$ cat src/rtl/rs_pkg.sv
// rs_pkg: GF(8) constants, tables and helpers shared by the RS(7,5) decoder
package rs_pkg;

    localparam int N            = 7;
    localparam int K            = 5;
    localparam int SYMBOL_WIDTH = 3;
    localparam logic [3:0] PRIM_POLY = 4'b1011;

    // K message symbols followed by N-K parity symbols, packed low symbol first
    localparam int W = (K + (N - K)) * SYMBOL_WIDTH;

    typedef logic [SYMBOL_WIDTH-1:0] symbol_t;

    // alpha^e for e = 0..7 (alpha^7 wraps to alpha^0 so any 3-bit exponent is legal)
    localparam symbol_t ANTILOG [0:7] = '{3'd1, 3'd2, 3'd4, 3'd3, 3'd6, 3'd7, 3'd5, 3'd1};

    // log_alpha(s) for s = 0..7; zero has no logarithm and maps to 0
    localparam logic [2:0] LOG [0:7] = '{3'd0, 3'd0, 3'd1, 3'd3, 3'd2, 3'd6, 3'd4, 3'd5};

    // Multiplicative inverse; 0 maps to 0 so callers never see X
    function automatic symbol_t gf_inv(symbol_t a);
        logic [2:0] e;
        e = (LOG[a] == 3'd0) ? 3'd0 : 3'd7 - LOG[a];
        return (a == '0) ? '0 : ANTILOG[e];
    endfunction

endpackage

$ cat src/rtl/gf8_mul.sv
// gf8_mul: combinational GF(8) multiplier, shift-and-reduce over x^3+x+1
module gf8_mul
    import rs_pkg::*;
(
    input  logic [2:0] a,
    input  logic [2:0] b,
    output logic [2:0] y
);

    logic [4:0] p;

    // carry-less product, then fold x^3 and x^4 back into the field
    always_comb begin
        p = {2'b00, a & {3{b[0]}}} ^ {1'b0, a & {3{b[1]}}, 1'b0} ^ {a & {3{b[2]}}, 2'b00};
        y = p[2:0] ^ (p[3] ? PRIM_POLY[2:0] : 3'd0) ^ (p[4] ? {PRIM_POLY[1:0], 1'b0} : 3'd0);
    end

endmodule

$ cat src/rtl/rs_7_5_decoder.sv
// rs_7_5_decoder: single-symbol-correcting RS(7,5) decoder over GF(8), one-cycle latency
module rs_7_5_decoder
    import rs_pkg::*;
(
    input  logic         clk,
    input  logic         reset,
    input  logic         in_valid,
    input  logic [W-1:0] codeword,
    output logic [W-1:0] corrected,
    output logic         out_valid,
    output logic         error_corrected,
    output logic         uncorrectable
);

    symbol_t    q1 [N];
    symbol_t    q2 [N];
    symbol_t    s1, s2, s1_sq, loc, mag;
    logic [2:0] j;
    logic       fix, bad;
    logic [W-1:0] next_word;

    for (genvar i = 0; i < N; i++) begin : g_syn
        gf8_mul u_s1 (.a(codeword[3*i +: 3]), .b(ANTILOG[i]),         .y(q1[i]));
        gf8_mul u_s2 (.a(codeword[3*i +: 3]), .b(ANTILOG[(2*i) % 7]), .y(q2[i]));
    end

    // S1 = r(alpha), S2 = r(alpha^2) as XOR of per-symbol terms
    always_comb begin
        s1 = '0;
        s2 = '0;
        for (int i = 0; i < N; i++) begin
            s1 = s1 ^ q1[i];
            s2 = s2 ^ q2[i];
        end
    end

    gf8_mul u_loc (.a(s2),    .b(gf_inv(s1)), .y(loc));
    gf8_mul u_sq  (.a(s1),    .b(s1),         .y(s1_sq));
    gf8_mul u_mag (.a(s1_sq), .b(gf_inv(s2)), .y(mag));

    // both syndromes nonzero -> fix symbol log(S2/S1); exactly one zero -> flag only
    always_comb begin
        j         = LOG[loc];
        fix       = (s1 != '0) && (s2 != '0);
        bad       = (s1 == '0) != (s2 == '0);
        next_word = fix ? codeword ^ ({{(W-3){1'b0}}, mag} << (3 * j)) : codeword;
    end

    // output register; payload only advances on a valid word
    always_ff @(posedge clk) begin
        if (reset) begin
            corrected       <= '0;
            out_valid       <= 1'b0;
            error_corrected <= 1'b0;
            uncorrectable   <= 1'b0;
        end else begin
            out_valid <= in_valid;
            if (in_valid) begin
                corrected       <= next_word;
                error_corrected <= fix;
                uncorrectable   <= bad;
            end
        end
    end

endmodule

$ cat config.mk
export PLATFORM = asap7
export DESIGN_NAME = rs_7_5_decoder
export DESIGN_NICKNAME = d
export VERILOG_FILES = /design/src/rtl/rs_pkg.sv /design/src/rtl/gf8_mul.sv /design/src/rtl/rs_7_5_decoder.sv
export SDC_FILE = /design/constraint.sdc
export NUM_CORES = 1
export LEC_CHECK = 0
export BUFFER_PORTS_ARGS = -buffer_cell BUFx2_ASAP7_75t_R
export CAP_MARGIN = 30
export CORE_ASPECT_RATIO = 1.1
export CORE_MARGIN = 1.5
export CORE_UTILIZATION = 45
export CORNER = BC
export DETAILED_ROUTE_END_ITERATION = 8
export PLACE_DENSITY = 0.65
export SYNTH_ARGS = -nofsm -noshare
export SYNTH_HDL_FRONTEND = slang
export SYNTH_SLANG_ARGS = --single-unit
$ cat constraint.sdc
# times in ps, capacitances in fF
create_clock -name clk -period 390 [get_ports clk]
set_clock_uncertainty 20 [all_clocks]
set_input_delay 58.5 -clock clk [delete_from_list [all_inputs] [get_ports clk]]
set_output_delay 58.5 -clock clk [all_outputs]
set_load 3 [all_outputs]
==> results of run 1 <==
layout by cell type (no fill, tap or decap), types with 2 or more instances in the layout:
cell                   n
AO32x1_ASAP7_75t_R     5
NAND3x1_ASAP7_75t_R    7
NOR3x1_ASAP7_75t_R     7
OR4x1_ASAP7_75t_R      2
BUFx6f_ASAP7_75t_R    12
OR3x1_ASAP7_75t_R     26
OR5x1_ASAP7_75t_R     11
OA31x2_ASAP7_75t_R    12
INVx1_ASAP7_75t_R     41
AND5x1_ASAP7_75t_R     9
DFFHQNx1_ASAP7_75t_R  24
AO21x1_ASAP7_75t_R    16
XNOR2x2_ASAP7_75t_R   26
BUFx2_ASAP7_75t_R     50
AOI21x1_ASAP7_75t_R    7
BUFx3_ASAP7_75t_R     42
OA21x2_ASAP7_75t_R    18
NOR2x1_ASAP7_75t_R     2
AO22x1_ASAP7_75t_R     3
NAND2x1_ASAP7_75t_R   11
XNOR2x1_ASAP7_75t_R   16
AOI221x1_ASAP7_75t_R   2
OA211x2_ASAP7_75t_R   13
AND4x1_ASAP7_75t_R     9
OAI22x1_ASAP7_75t_R    2
AO221x1_ASAP7_75t_R    9
AND2x2_ASAP7_75t_R    16
XOR2x2_ASAP7_75t_R     8
AND3x1_ASAP7_75t_R    39
OAI21x1_ASAP7_75t_R   12
cell families (layout without fill, tap and decap cells):
family,after synthesis,in the layout,synth area share (%)
adder cells (fa/ha/maj),1,1,0.280
buffers and inverters,76,146,10.0
XOR/XNOR,50,50,17.6
flip-flops,24,24,14.9
AO/OA/AOI/OAI,100,100,27.3
AND/OR/NAND/NOR,140,140,29.9
state kept, by name, indices dropped and copies added (netlist names):
register	count
corrected	21
error_corrected	1
out_valid	1
uncorrectable	1
cell type report:
type                            count  area (um^2)
Tap cell                           78         2.27
Clock inverter                      1       0.0729
Fill cell                         573         46.9
Timing Repair Buffer              101         8.85
Inverter                           41         1.79
Sequential cell                    24         7.00
Multi-Input combinational cell    291         35.2
Clock buffer                        3        0.219
worst max-delay path by stage:
stage | start | endpoint | slack (ps) | cells after the start
finish | codeword[18] | corrected[13] | 42 | 13
global route | codeword[18] | corrected[13] | 35 | 13
CTS | codeword[18] | corrected[13] | 43 | 13
detailed placement | codeword[18] | corrected[13] | -0.4 | 13
global placement | codeword[18] | corrected[13] | 0.7 | 13
floorplan | codeword[17] | corrected[10] | 16 | 11
worst register-to-register path: stages, from the launching register on:
cell and delay (ps):
DFFHQNx1_ASAP7_75t_R 43, OR3x1_ASAP7_75t_R 25, OAI21x1_ASAP7_75t_R 7, OR3x1_ASAP7_75t_R 14
routing by layer:
metal / part of all wire, % / routed length, um / track usage (%) / vias up
M1: - / - / - / 1533
M2: 39 / 454 / 18.4 / 2192
M3: 50 / 580 / 16.2 / 265
M4: 8.5 / 99 / 1.56 / 37
M5: 2.6 / 30 / 1.62 / 0
M6: 0 / 0 / 0 / 0
M7: 0 / 0 / 0 / -
power by group:
group,internal [mW],leakage (nW),switching [mW]
Clock,0.0122,0.179,0.0328
Sequential,0.135,3.85,0.0110
Combinational,0.619,32.5,0.709
per-stage QoR:
step	instance area (um^2)	TNS, ps
floorplan	46.9	0
CTS	55.4	0
detailed placement	55.1	-0.638
global route	55.4	0
finish	55.4	0
global placement	55.1	0
==> implementation parameters, run 1 <==
Parameter                              Value

CTS
  Post-CTS clock slew at the launch and capture registers of the worst setup and hold paths    34 ps
  TritonCTS sink count    24
  Root buf cell    BUFx2_ASAP7_75t_R
  Clock insertion delay at the later pin of the skew report    38 ps
  Worst-case clock buffer depth    2
  Level count of the clock H-tree    1
  TritonCTS clock tree    done
  Number of clock buffers inserted by TritonCTS    3
  Number of buffers inserted for hold repair after clock tree synthesis    0
  PostCTS Resize Cnt    0
  Total setup buffers inserted after CTS    0

STA
  RSZ-0062 raised after global routing    no
  Final setup viols    0
  Period utilization    89.3%
  Max Freq    2.87 GHz
  Setup WS post-layout    41.6 ps
  Final hold slack    24.8 ps
  Count of final max-slew check failures    0
  Actual transition at the worst max-transition pin    129 ps
  Final hold violations    0
  Remaining max-slew budget at the tightest pin    59.6%
  Min cycle time layout    348 ps

Global route
  GRT overflow    0
  Vias in the first global route    3671
  Global-route usage over all layers    7.84%
  Global-route wire length before repair    1.84 mm
  Maximum number of pins on one net before global-route repair    45

Finish
  End-of-flow core utilization    54.1%
  Number of antenna diodes    0
  Net count reported at finish    486
  Share of post-route cells with drive strength above 1    43.6%
  Final Non-Filler Cells    539
  Area Overhead vs Synth    18.2%

Detailed routing
  Post-detailed-route wirelength per cell    2.16 um
  Post-Route WL    1.16 mm
  1st-pass router iterations    4
  Number of vias per cell after detailed routing    7.47
  Remaining antenna violation count    0
  Vias after detailed routing    4027
  Iteration-0 DRC count of the detailed router    111
  Number of remaining DRC errors    0

Yosys
  Library cell occupying the most area in the post-synthesis netlist    DFFHQNx1_ASAP7_75t_R
  Dominant register cell in the synthesized netlist    DFFHQNx1_ASAP7_75t_R
  Mean area per synthesized cell    0.120 um^2
  Post-Syn Nets    415
  Seq/Total Area, Yosys    14.9%
  Post-synthesis instance area    46.9 um^2
  Warnings, synthesis    1
  Number of different library cells in the post-synthesis netlist    34
  Top post-synthesis cells by area    DFFHQNx1_ASAP7_75t_R (15%), XNOR2x2_ASAP7_75t_R (8.9%), AND3x1_ASAP7_75t_R (7.3%)
  Most instantiated cells after synthesis    INVx1_ASAP7_75t_R (41), AND3x1_ASAP7_75t_R (39), OR3x1_ASAP7_75t_R (26), XNOR2x2_ASAP7_75t_R (26), DFFHQNx1_ASAP7_75t_R (24)
  Cells after Synth    391
  Most used standard cell by instance count after synthesis    INVx1_ASAP7_75t_R
  Proportion of register bits with asynchronous set or reset after synthesis    0%
  Register bit count reported by yosys    24
  Share of the synthesized area in the top cell type    14.9%

Floorplan
  Standard-cell rows    39
  Core region area    102 um^2
  Starting utilization of the core area    45.8%
  Height of the die    13.7 um
  Die Footprint    175 um^2
  Die width    12.7 um
  Boundary Pins    48

Min path
  Number of cells traversed by the worst hold path    3
  Type of the most critical hold path    input port to flip-flop
  Sink of the worst hold path    corrected[3]
  Launch instance of the worst min-delay path    codeword[3]

Power
  Largest vdd supply drop    5.77 mV
  Total design power    1.52 mW
  Power Density    27400 nW/um^2
  Leakage power of the design    36.5 nW

Setup path
  WP data arrival    357 ps
  Crit path capture type    flip-flop
  Cell with the largest stage delay on the worst path    OR5x1_ASAP7_75t_R
  Cell type group with the largest total delay on the critical path    simple AND/OR/NAND/NOR gates
  Nature of the critical path startpoint    input port
  Cell Chain, Critical Path    BUFx2 > XNOR2x1 > XNOR2x2 > XNOR2x1 > XNOR2x2 > BUFx3 > AND5x1 > OR5x1 > BUFx3 > NOR3x1 > AND4x1 > AND5x1 > AO221x1
  Source of the worst register-to-register timing path    corrected[8]
  Critical path class    input port to flip-flop
  Logic depth of the worst register-to-register path    3
  Endpoint of the worst register-to-register path    corrected[8]
  Worst reg2reg setup slack    277 ps
  CP Data Required Time    398 ps
  Bufs and invs on worst path    3
  CP max FO    5
  Slowest Stage Delay on Critical Path    35 ps

Placement
  DP Worst Slack    -0.447 ps
  Cell count after placement    535
  Half-perimeter wire length after detailed placement    918 um
  Port Buf Inserts    47
  Routability Congestion    0.575

Flow run
  Max-capacitance violation count    0

Status
  Result of the run    finished, final reports clean
No activity file was read; power rests on OpenSTA's default activity.
==> run 2, diff against run 1 <==
Settings changed: CORE_MARGIN 1.5 to 1, GPL_TIMING_DRIVEN from default to 0.
==> implementation parameters, run 2 (synthesized netlist as in run 1, its figures left out) <==
Parameter                              Value

CTS
  Post-CTS clock slew at the launch and capture registers of the worst setup and hold paths    36 ps (about the same)
  Total setup buffers inserted after CTS    0 (unchanged)
  TritonCTS clock tree    done
  PostCTS Resize Cnt    0 (unchanged)
  TritonCTS sink count    24 (unchanged)
  Clock insertion delay at the later pin of the skew report    38 ps (about the same)
  Number of clock buffers inserted by TritonCTS    3 (unchanged)
  Root buf cell    BUFx2_ASAP7_75t_R
  Level count of the clock H-tree    1 (unchanged)
  Number of buffers inserted for hold repair after clock tree synthesis    0 (unchanged)
  Worst-case clock buffer depth    2 (unchanged)

Setup path
  CP Data Required Time    399 ps (about the same)
  Nature of the critical path startpoint    input port
  Crit path capture type    flip-flop
  CP max FO    10 (+5)
  Worst reg2reg setup slack    278 ps (about the same)
  WP data arrival    376 ps (+19 ps)
  Critical path class    input port to flip-flop

Global route
  Global-route wire length before repair    1.78 mm (-3.3%)
  Global-route usage over all layers    9.12% (+1.3 points)
  GRT overflow    0 (unchanged)
  Maximum number of pins on one net before global-route repair    15 (-67%)
  Vias in the first global route    3560 (-3.0%)

STA
  Final setup viols    0 (unchanged)
  Min cycle time layout    367 ps (+18.6 ps)
  RSZ-0062 raised after global routing    no
  Period utilization    94.1% (+4.8 points)
  Remaining max-slew budget at the tightest pin    83.1% (+23 points)
  Actual transition at the worst max-transition pin    54.1 ps (-75.1 ps)
  Count of final max-slew check failures    0 (unchanged)
  Final hold violations    0 (unchanged)
  Max Freq    2.73 GHz (-5.1%)

Finish
  Final Non-Filler Cells    519 (-3.7%)
  Number of antenna diodes    0 (unchanged)
  Filler instances    587 (+2.4%)
  Most frequent cells in the layout    BUFx2_ASAP7_75t_R (72), INVx1_ASAP7_75t_R (41), AND3x1_ASAP7_75t_R (39)
  Largest register by flop count    corrected
  Flip-flop count of the largest register, all copies and words added    21 (unchanged)
  Net count reported at finish    466 (-4.1%)
  Leading cell type in the layout, fill and taps excluded    BUFx2_ASAP7_75t_R
  Area Overhead vs Synth    12.6%
  Share of post-route cells with drive strength above 1    41.0% (-2.6 points)
  Final Instance Area    52.8 um^2 (-4.7%)

Floorplan
  Boundary Pins    48 (unchanged)
  Standard-cell rows    39 (unchanged)
  Core region area    102 um^2 (-0.56%)
  Height of the die    12.7 um (-7.3%)
  Die width    11.7 um (-7.9%)
  Starting utilization of the core area    46.1% (+0.26 points)
  Die Footprint    149 um^2 (-15%)

Detailed routing
  Number of vias per cell after detailed routing    7.70 (+3.1%)
  1st-pass router iterations    4 (unchanged)
  Number of remaining DRC errors    0 (unchanged)
  Post-detailed-route wirelength per cell    2.19 um (+1.4%)
  Remaining antenna violation count    0 (unchanged)
  Iteration-0 DRC count of the detailed router    119 (+7.2%)
  Vias after detailed routing    3998 (-0.72%)
  Post-Route WL    1.14 mm (-2.4%)

Status
  Result of the run    finished, final reports clean

Placement
  Placed cell area    52.5 um^2 (-4.7%)
  Routability Congestion    0.588 (+2.2%)
  Half-perimeter wire length after detailed placement    893 um (-2.7%)
  Port Buf Inserts    46 (-2.1%)
  Cell count after placement    515 (-3.7%)

Power
  Power Density    26100 nW/um^2 (-4.8%)
  Largest vdd supply drop    6.32 mV (+9.6%)
  Leakage power of the design    33.9 nW (-7.3%)

Min path
  Type of the most critical hold path    input port to flip-flop

Flow run
  Max-capacitance violation count    0 (unchanged)
run 2: changes by cell type in the layout (fill, tap and decap cells not counted), sizes merged:
| cell | change |
|---|---|
| BUF | -20 |
run 2: cell type report:
type | instances | area, um^2 | area share [%]
multi-input cells | 291 | 35.2 | 66.7
flip-flops and latches | 24 | 7.00 | 13.2
repair buffers | 46 | 3.35 | 6.35
plain buffers | 35 | 2.90 | 5.49
well taps | 78 | 2.27 | 4.31
inverters | 41 | 1.79 | 3.39
clock buffers | 3 | 0.219 | 0.414
clock inverters | 1 | 0.0729 | 0.138
run 2: per-stage QoR:
stage	total power [mW]	util [%]	setup WS [ps]	TNS, ps	hold WS [ps]
floorplan	1.17	-	16.2	0	25.7
global placement	1.32	51.6	-18.7	-181	27.0
detailed placement	1.33	51.6	-20.4	-206	27.1
CTS	1.37	51.9	27.5	0	23.4
global route	1.42	51.9	17.6	0	22.4
finish	1.38	51.9	23.1	0	23.3
run 2: per-layer routing:
layer  wire, um  global-route usage (%)  up-vias  part of all wire [%]
M1            -                       -     1492                     -
M2          416                    21.9     2165                    37
M3          563                    18.6      304                    50
M4          122                    1.46       35                    11
M5           33                    2.26        2                   2.9
M6            0                       0        0                     0
M7            0                       0        -                     0
run 2: worst max-delay path, cell delays in order:
cell	delay, ps
BUFx2_ASAP7_75t_R	17
XNOR2x1_ASAP7_75t_R	23
XOR2x2_ASAP7_75t_R	32
XNOR2x1_ASAP7_75t_R	23
XNOR2x2_ASAP7_75t_R	40
BUFx6f_ASAP7_75t_R	21
AND3x1_ASAP7_75t_R	13
OR5x1_ASAP7_75t_R	38
OR3x1_ASAP7_75t_R	26
AO211x2_ASAP7_75t_R	26
OR5x1_ASAP7_75t_R	38
NAND3x1_ASAP7_75t_R	13
run 2: path summary, 6_finish.rpt:
path,start,to,cells after the start
setup / recovery,codeword[18],corrected[4],12
hold / removal,codeword[17],corrected[17],4
setup reg to reg,corrected[18],corrected[18],3
hold reg to reg,error_corrected,error_corrected,2
run 2: where the power goes:
part | total, mW | switching (mW) | internal [mW]
combinational | 1.19 | 0.682 | 0.506
sequential | 0.146 | 0.0108 | 0.135
clock | 0.0440 | 0.0318 | 0.0121
total | 1.38 | 0.725 | 0.653
==> run 3, diff against run 2 <==
Settings changed: ABC_AREA from default to 1.
==> implementation parameters, run 3 <==
Parameter                              Value

Setup path
  WP data arrival    392 ps (+16 ps)
  Cell with the largest stage delay on the worst path    XOR2x2_ASAP7_75t_R
  Cell repeated most along the worst path    XOR2x2_ASAP7_75t_R
  Nature of the critical path startpoint    input port
  Crit path capture type    flip-flop
  Endpoint of the worst register-to-register path    corrected[1]
  Cell Chain, Critical Path    BUFx2 > XOR2x2 > XOR2x2 > XOR2x2 > XNOR2x2 > AOI21x1 > NOR2x2 > NAND2x1 > XNOR2x1 > XOR2x2 > INVx4 > AOI21x1 > INVx4 > NAND2x2 > OAI21x1 > AOI21x1
  Slowest Stage Delay on Critical Path    39 ps (about the same)
  CP Data Required Time    399 ps (about the same)
  Worst reg2reg setup slack    291 ps (+14 ps)
  Critical path class    input port to flip-flop
  Logic depth of the worst register-to-register path    2 (-1)
  CP max FO    9 (-1)
  Source of the worst register-to-register timing path    corrected[1]

Detailed routing
  Number of remaining DRC errors    0 (unchanged)
  Post-detailed-route wirelength per cell    1.71 um (-22%)
  Remaining antenna violation count    0 (unchanged)
  Post-Route WL    862 um (-24%)
  Iteration-0 DRC count of the detailed router    52 (-56%)
  Vias after detailed routing    3118 (-22%)
  1st-pass router iterations    2 (-2)
  Number of vias per cell after detailed routing    6.17 (-20%)

CTS
  PostCTS Resize Cnt    0 (unchanged)
  Worst-case clock buffer depth    2 (unchanged)
  Number of clock buffers inserted by TritonCTS    3 (unchanged)
  Post-CTS clock slew at the launch and capture registers of the worst setup and hold paths    34 ps (-2 ps)
  Root buf cell    BUFx2_ASAP7_75t_R
  TritonCTS sink count    24 (unchanged)
  Clock insertion delay at the later pin of the skew report    39 ps (about the same)
  TritonCTS clock tree    done
  Level count of the clock H-tree    1 (unchanged)

Global route
  Global-route usage over all layers    7.23% (-1.9 points)
  Maximum number of pins on one net before global-route repair    15 (unchanged)
  Global-route wire length before repair    1.39 mm (-22%)
  GRT overflow    0 (unchanged)
  Vias in the first global route    3037 (-15%)

Yosys
  Seq/Total Area, Yosys    15.3% (+0.36 points)
  Register bit count reported by yosys    24 (unchanged)
  Number of different library cells in the post-synthesis netlist    29 (-15%)
  Proportion of register bits with asynchronous set or reset after synthesis    0% (unchanged)
  Warnings, synthesis    1 (unchanged)
  Post-Syn Nets    400 (-3.6%)
  Most instantiated cells after synthesis    AOI21x1_ASAP7_75t_R (57), INVx1_ASAP7_75t_R (55), XOR2x2_ASAP7_75t_R (48)
  Post-synthesis instance area    45.8 um^2 (-2.3%)
  Share of the synthesized area in the top cell type    16.8% (+1.9 points)
  Cells after Synth    376 (-3.8%)
  Dominant register cell in the synthesized netlist    DFFHQNx1_ASAP7_75t_R
  Most used standard cell by instance count after synthesis    AOI21x1_ASAP7_75t_R
  Library cell occupying the most area in the post-synthesis netlist    XOR2x2_ASAP7_75t_R
  Mean area per synthesized cell    0.122 um^2 (+1.6%)
  Top post-synthesis cells by area    XOR2x2_ASAP7_75t_R (17%), DFFHQNx1_ASAP7_75t_R (15%), AOI21x1_ASAP7_75t_R (15%)

Placement
  Placed cell area    51.1 um^2 (-2.6%)
  Routability Congestion    0.547 (-7.0%)
  Half-perimeter wire length after detailed placement    735 um (-18%)
  Port Buf Inserts    42 (-8.7%)

Floorplan
  Boundary Pins    48 (unchanged)
  Height of the die    12.6 um (-0.98%)
  Core region area    98.1 um^2 (-3.7%)
  Die width    11.6 um (-0.97%)
  Standard-cell rows    38 (-2.6%)
  Starting utilization of the core area    46.7% (+0.63 points)
  Die Footprint    146 um^2 (-1.9%)

Min path
  Sink of the worst hold path    corrected[14]
  Launch instance of the worst min-delay path    in_valid
  Type of the most critical hold path    input port to flip-flop
  Number of cells traversed by the worst hold path    2 (-2)

STA
  Period utilization    98.2% (+4.1 points)
  RSZ-0062 raised after global routing    no
  Count of final max-slew check failures    0 (unchanged)
  Final setup viols    0 (unchanged)
  Final hold violations    0 (unchanged)
  Max Freq    2.61 GHz (-4.2%)
  Actual transition at the worst max-transition pin    50.5 ps (-3.63 ps)
  Min cycle time layout    383 ps (+16.0 ps)
  Remaining max-slew budget at the tightest pin    84.2% (+1.1 points)

Status
  Result of the run    finished, final reports clean

Finish
  Number of antenna diodes    0 (unchanged)
  Net count reported at finish    454 (-2.6%)
  Leading cell type in the layout, fill and taps excluded    AOI21x1_ASAP7_75t_R
  Share of post-route cells with drive strength above 1    34.7% (-6.3 points)
  Largest register by flop count    corrected
  Final Instance Area    52.2 um^2 (-1.1%)
  Flip-flop count of the largest register, all copies and words added    21 (unchanged)
  Most frequent cells in the layout    AOI21x1_ASAP7_75t_R (57), INVx1_ASAP7_75t_R (55), BUFx2_ASAP7_75t_R (52)
  Area Overhead vs Synth    14.0%

Flow run
  Max-capacitance violation count    0 (unchanged)
## run 3: how the worst max path moves through the flow
stage | start | to | slack (ps) | cells past startpoint
after floorplan | codeword[8] | corrected[5] | 1 | 16
after global placement | codeword[7] | corrected[11] | -39 | 16
after detailed placement | codeword[7] | corrected[9] | -39 | 16
after CTS | codeword[7] | corrected[9] | 4 | 16
after global routing | codeword[7] | corrected[0] | 0.003 | 16
final | codeword[0] | corrected[9] | 7 | 16
## run 3: layer usage
metal | vias to the layer above | GRT usage [%] | wire length (um)
M1 | 1272 | - | -
M2 | 1678 | 15.7 | 314
M3 | 136 | 16.0 | 463
M4 | 32 | 1.56 | 61
M5 | 0 | 1.44 | 21
M6 | 0 | 0 | 0
M7 | - | 0 | 0
## run 3: repair_timing
item,CTS,global route
endpoints found under the hold margin,0,0
hold buffers,0,0
setup buffers,0,7
endpoints found under the setup margin,0,13
## run 3: worst max-delay path, delay by kind of cell
kind                      cells  cell delay [ps]
xor gates and xnor gates      6              178
AOI/OAI and AO/OA             4               61
buffers and inverters         3               44
and+or+nand+nor               3               41
## run 3: cell type report
class / count / area (um^2)
sequential: 24 / 7.00
clock buffer: 3 / 0.219
inverter: 64 / 3.00
tap: 76 / 2.22
timing repair buffer: 49 / 3.85
fill: 547 / 45.8
buffer: 12 / 1.21
clock inverter: 1 / 0.0729
multi-input combinational: 276 / 34.7
## run 3: kinds of logic (layout without fill, tap and decap cells)
logic type / after synthesis / after routing / share of synthesized area [%]
AO/OA/AOI/OAI: 109 / 109 / 25.7
XOR/XNOR: 82 / 82 / 29.4
buffers and inverters: 76 / 129 / 9.20
flip-flops: 24 / 24 / 15.3
AND/OR/NAND/NOR: 85 / 85 / 20.4
## run 3: stage by stage
step / hold WS [ps] / util (%) / setup TNS, ps / worst slack, ps / cells
global route: 9.81 / 53.3 / 0 / 0.00253 / 505
CTS: 9.81 / 52.5 / 0 / 4.32 / 498
floorplan: 24.0 / - / 0 / 1.18 / 376
global placement: 24.8 / 52.2 / -601 / -38.7 / 494
detailed placement: 25.4 / 52.2 / -639 / -38.6 / 494
finish: 10.7 / 53.3 / 0 / 7.00 / 505
Power of run 3 is not shown: default switching activity piles up to over one toggle a cycle in this logic, so the estimate is an artifact.
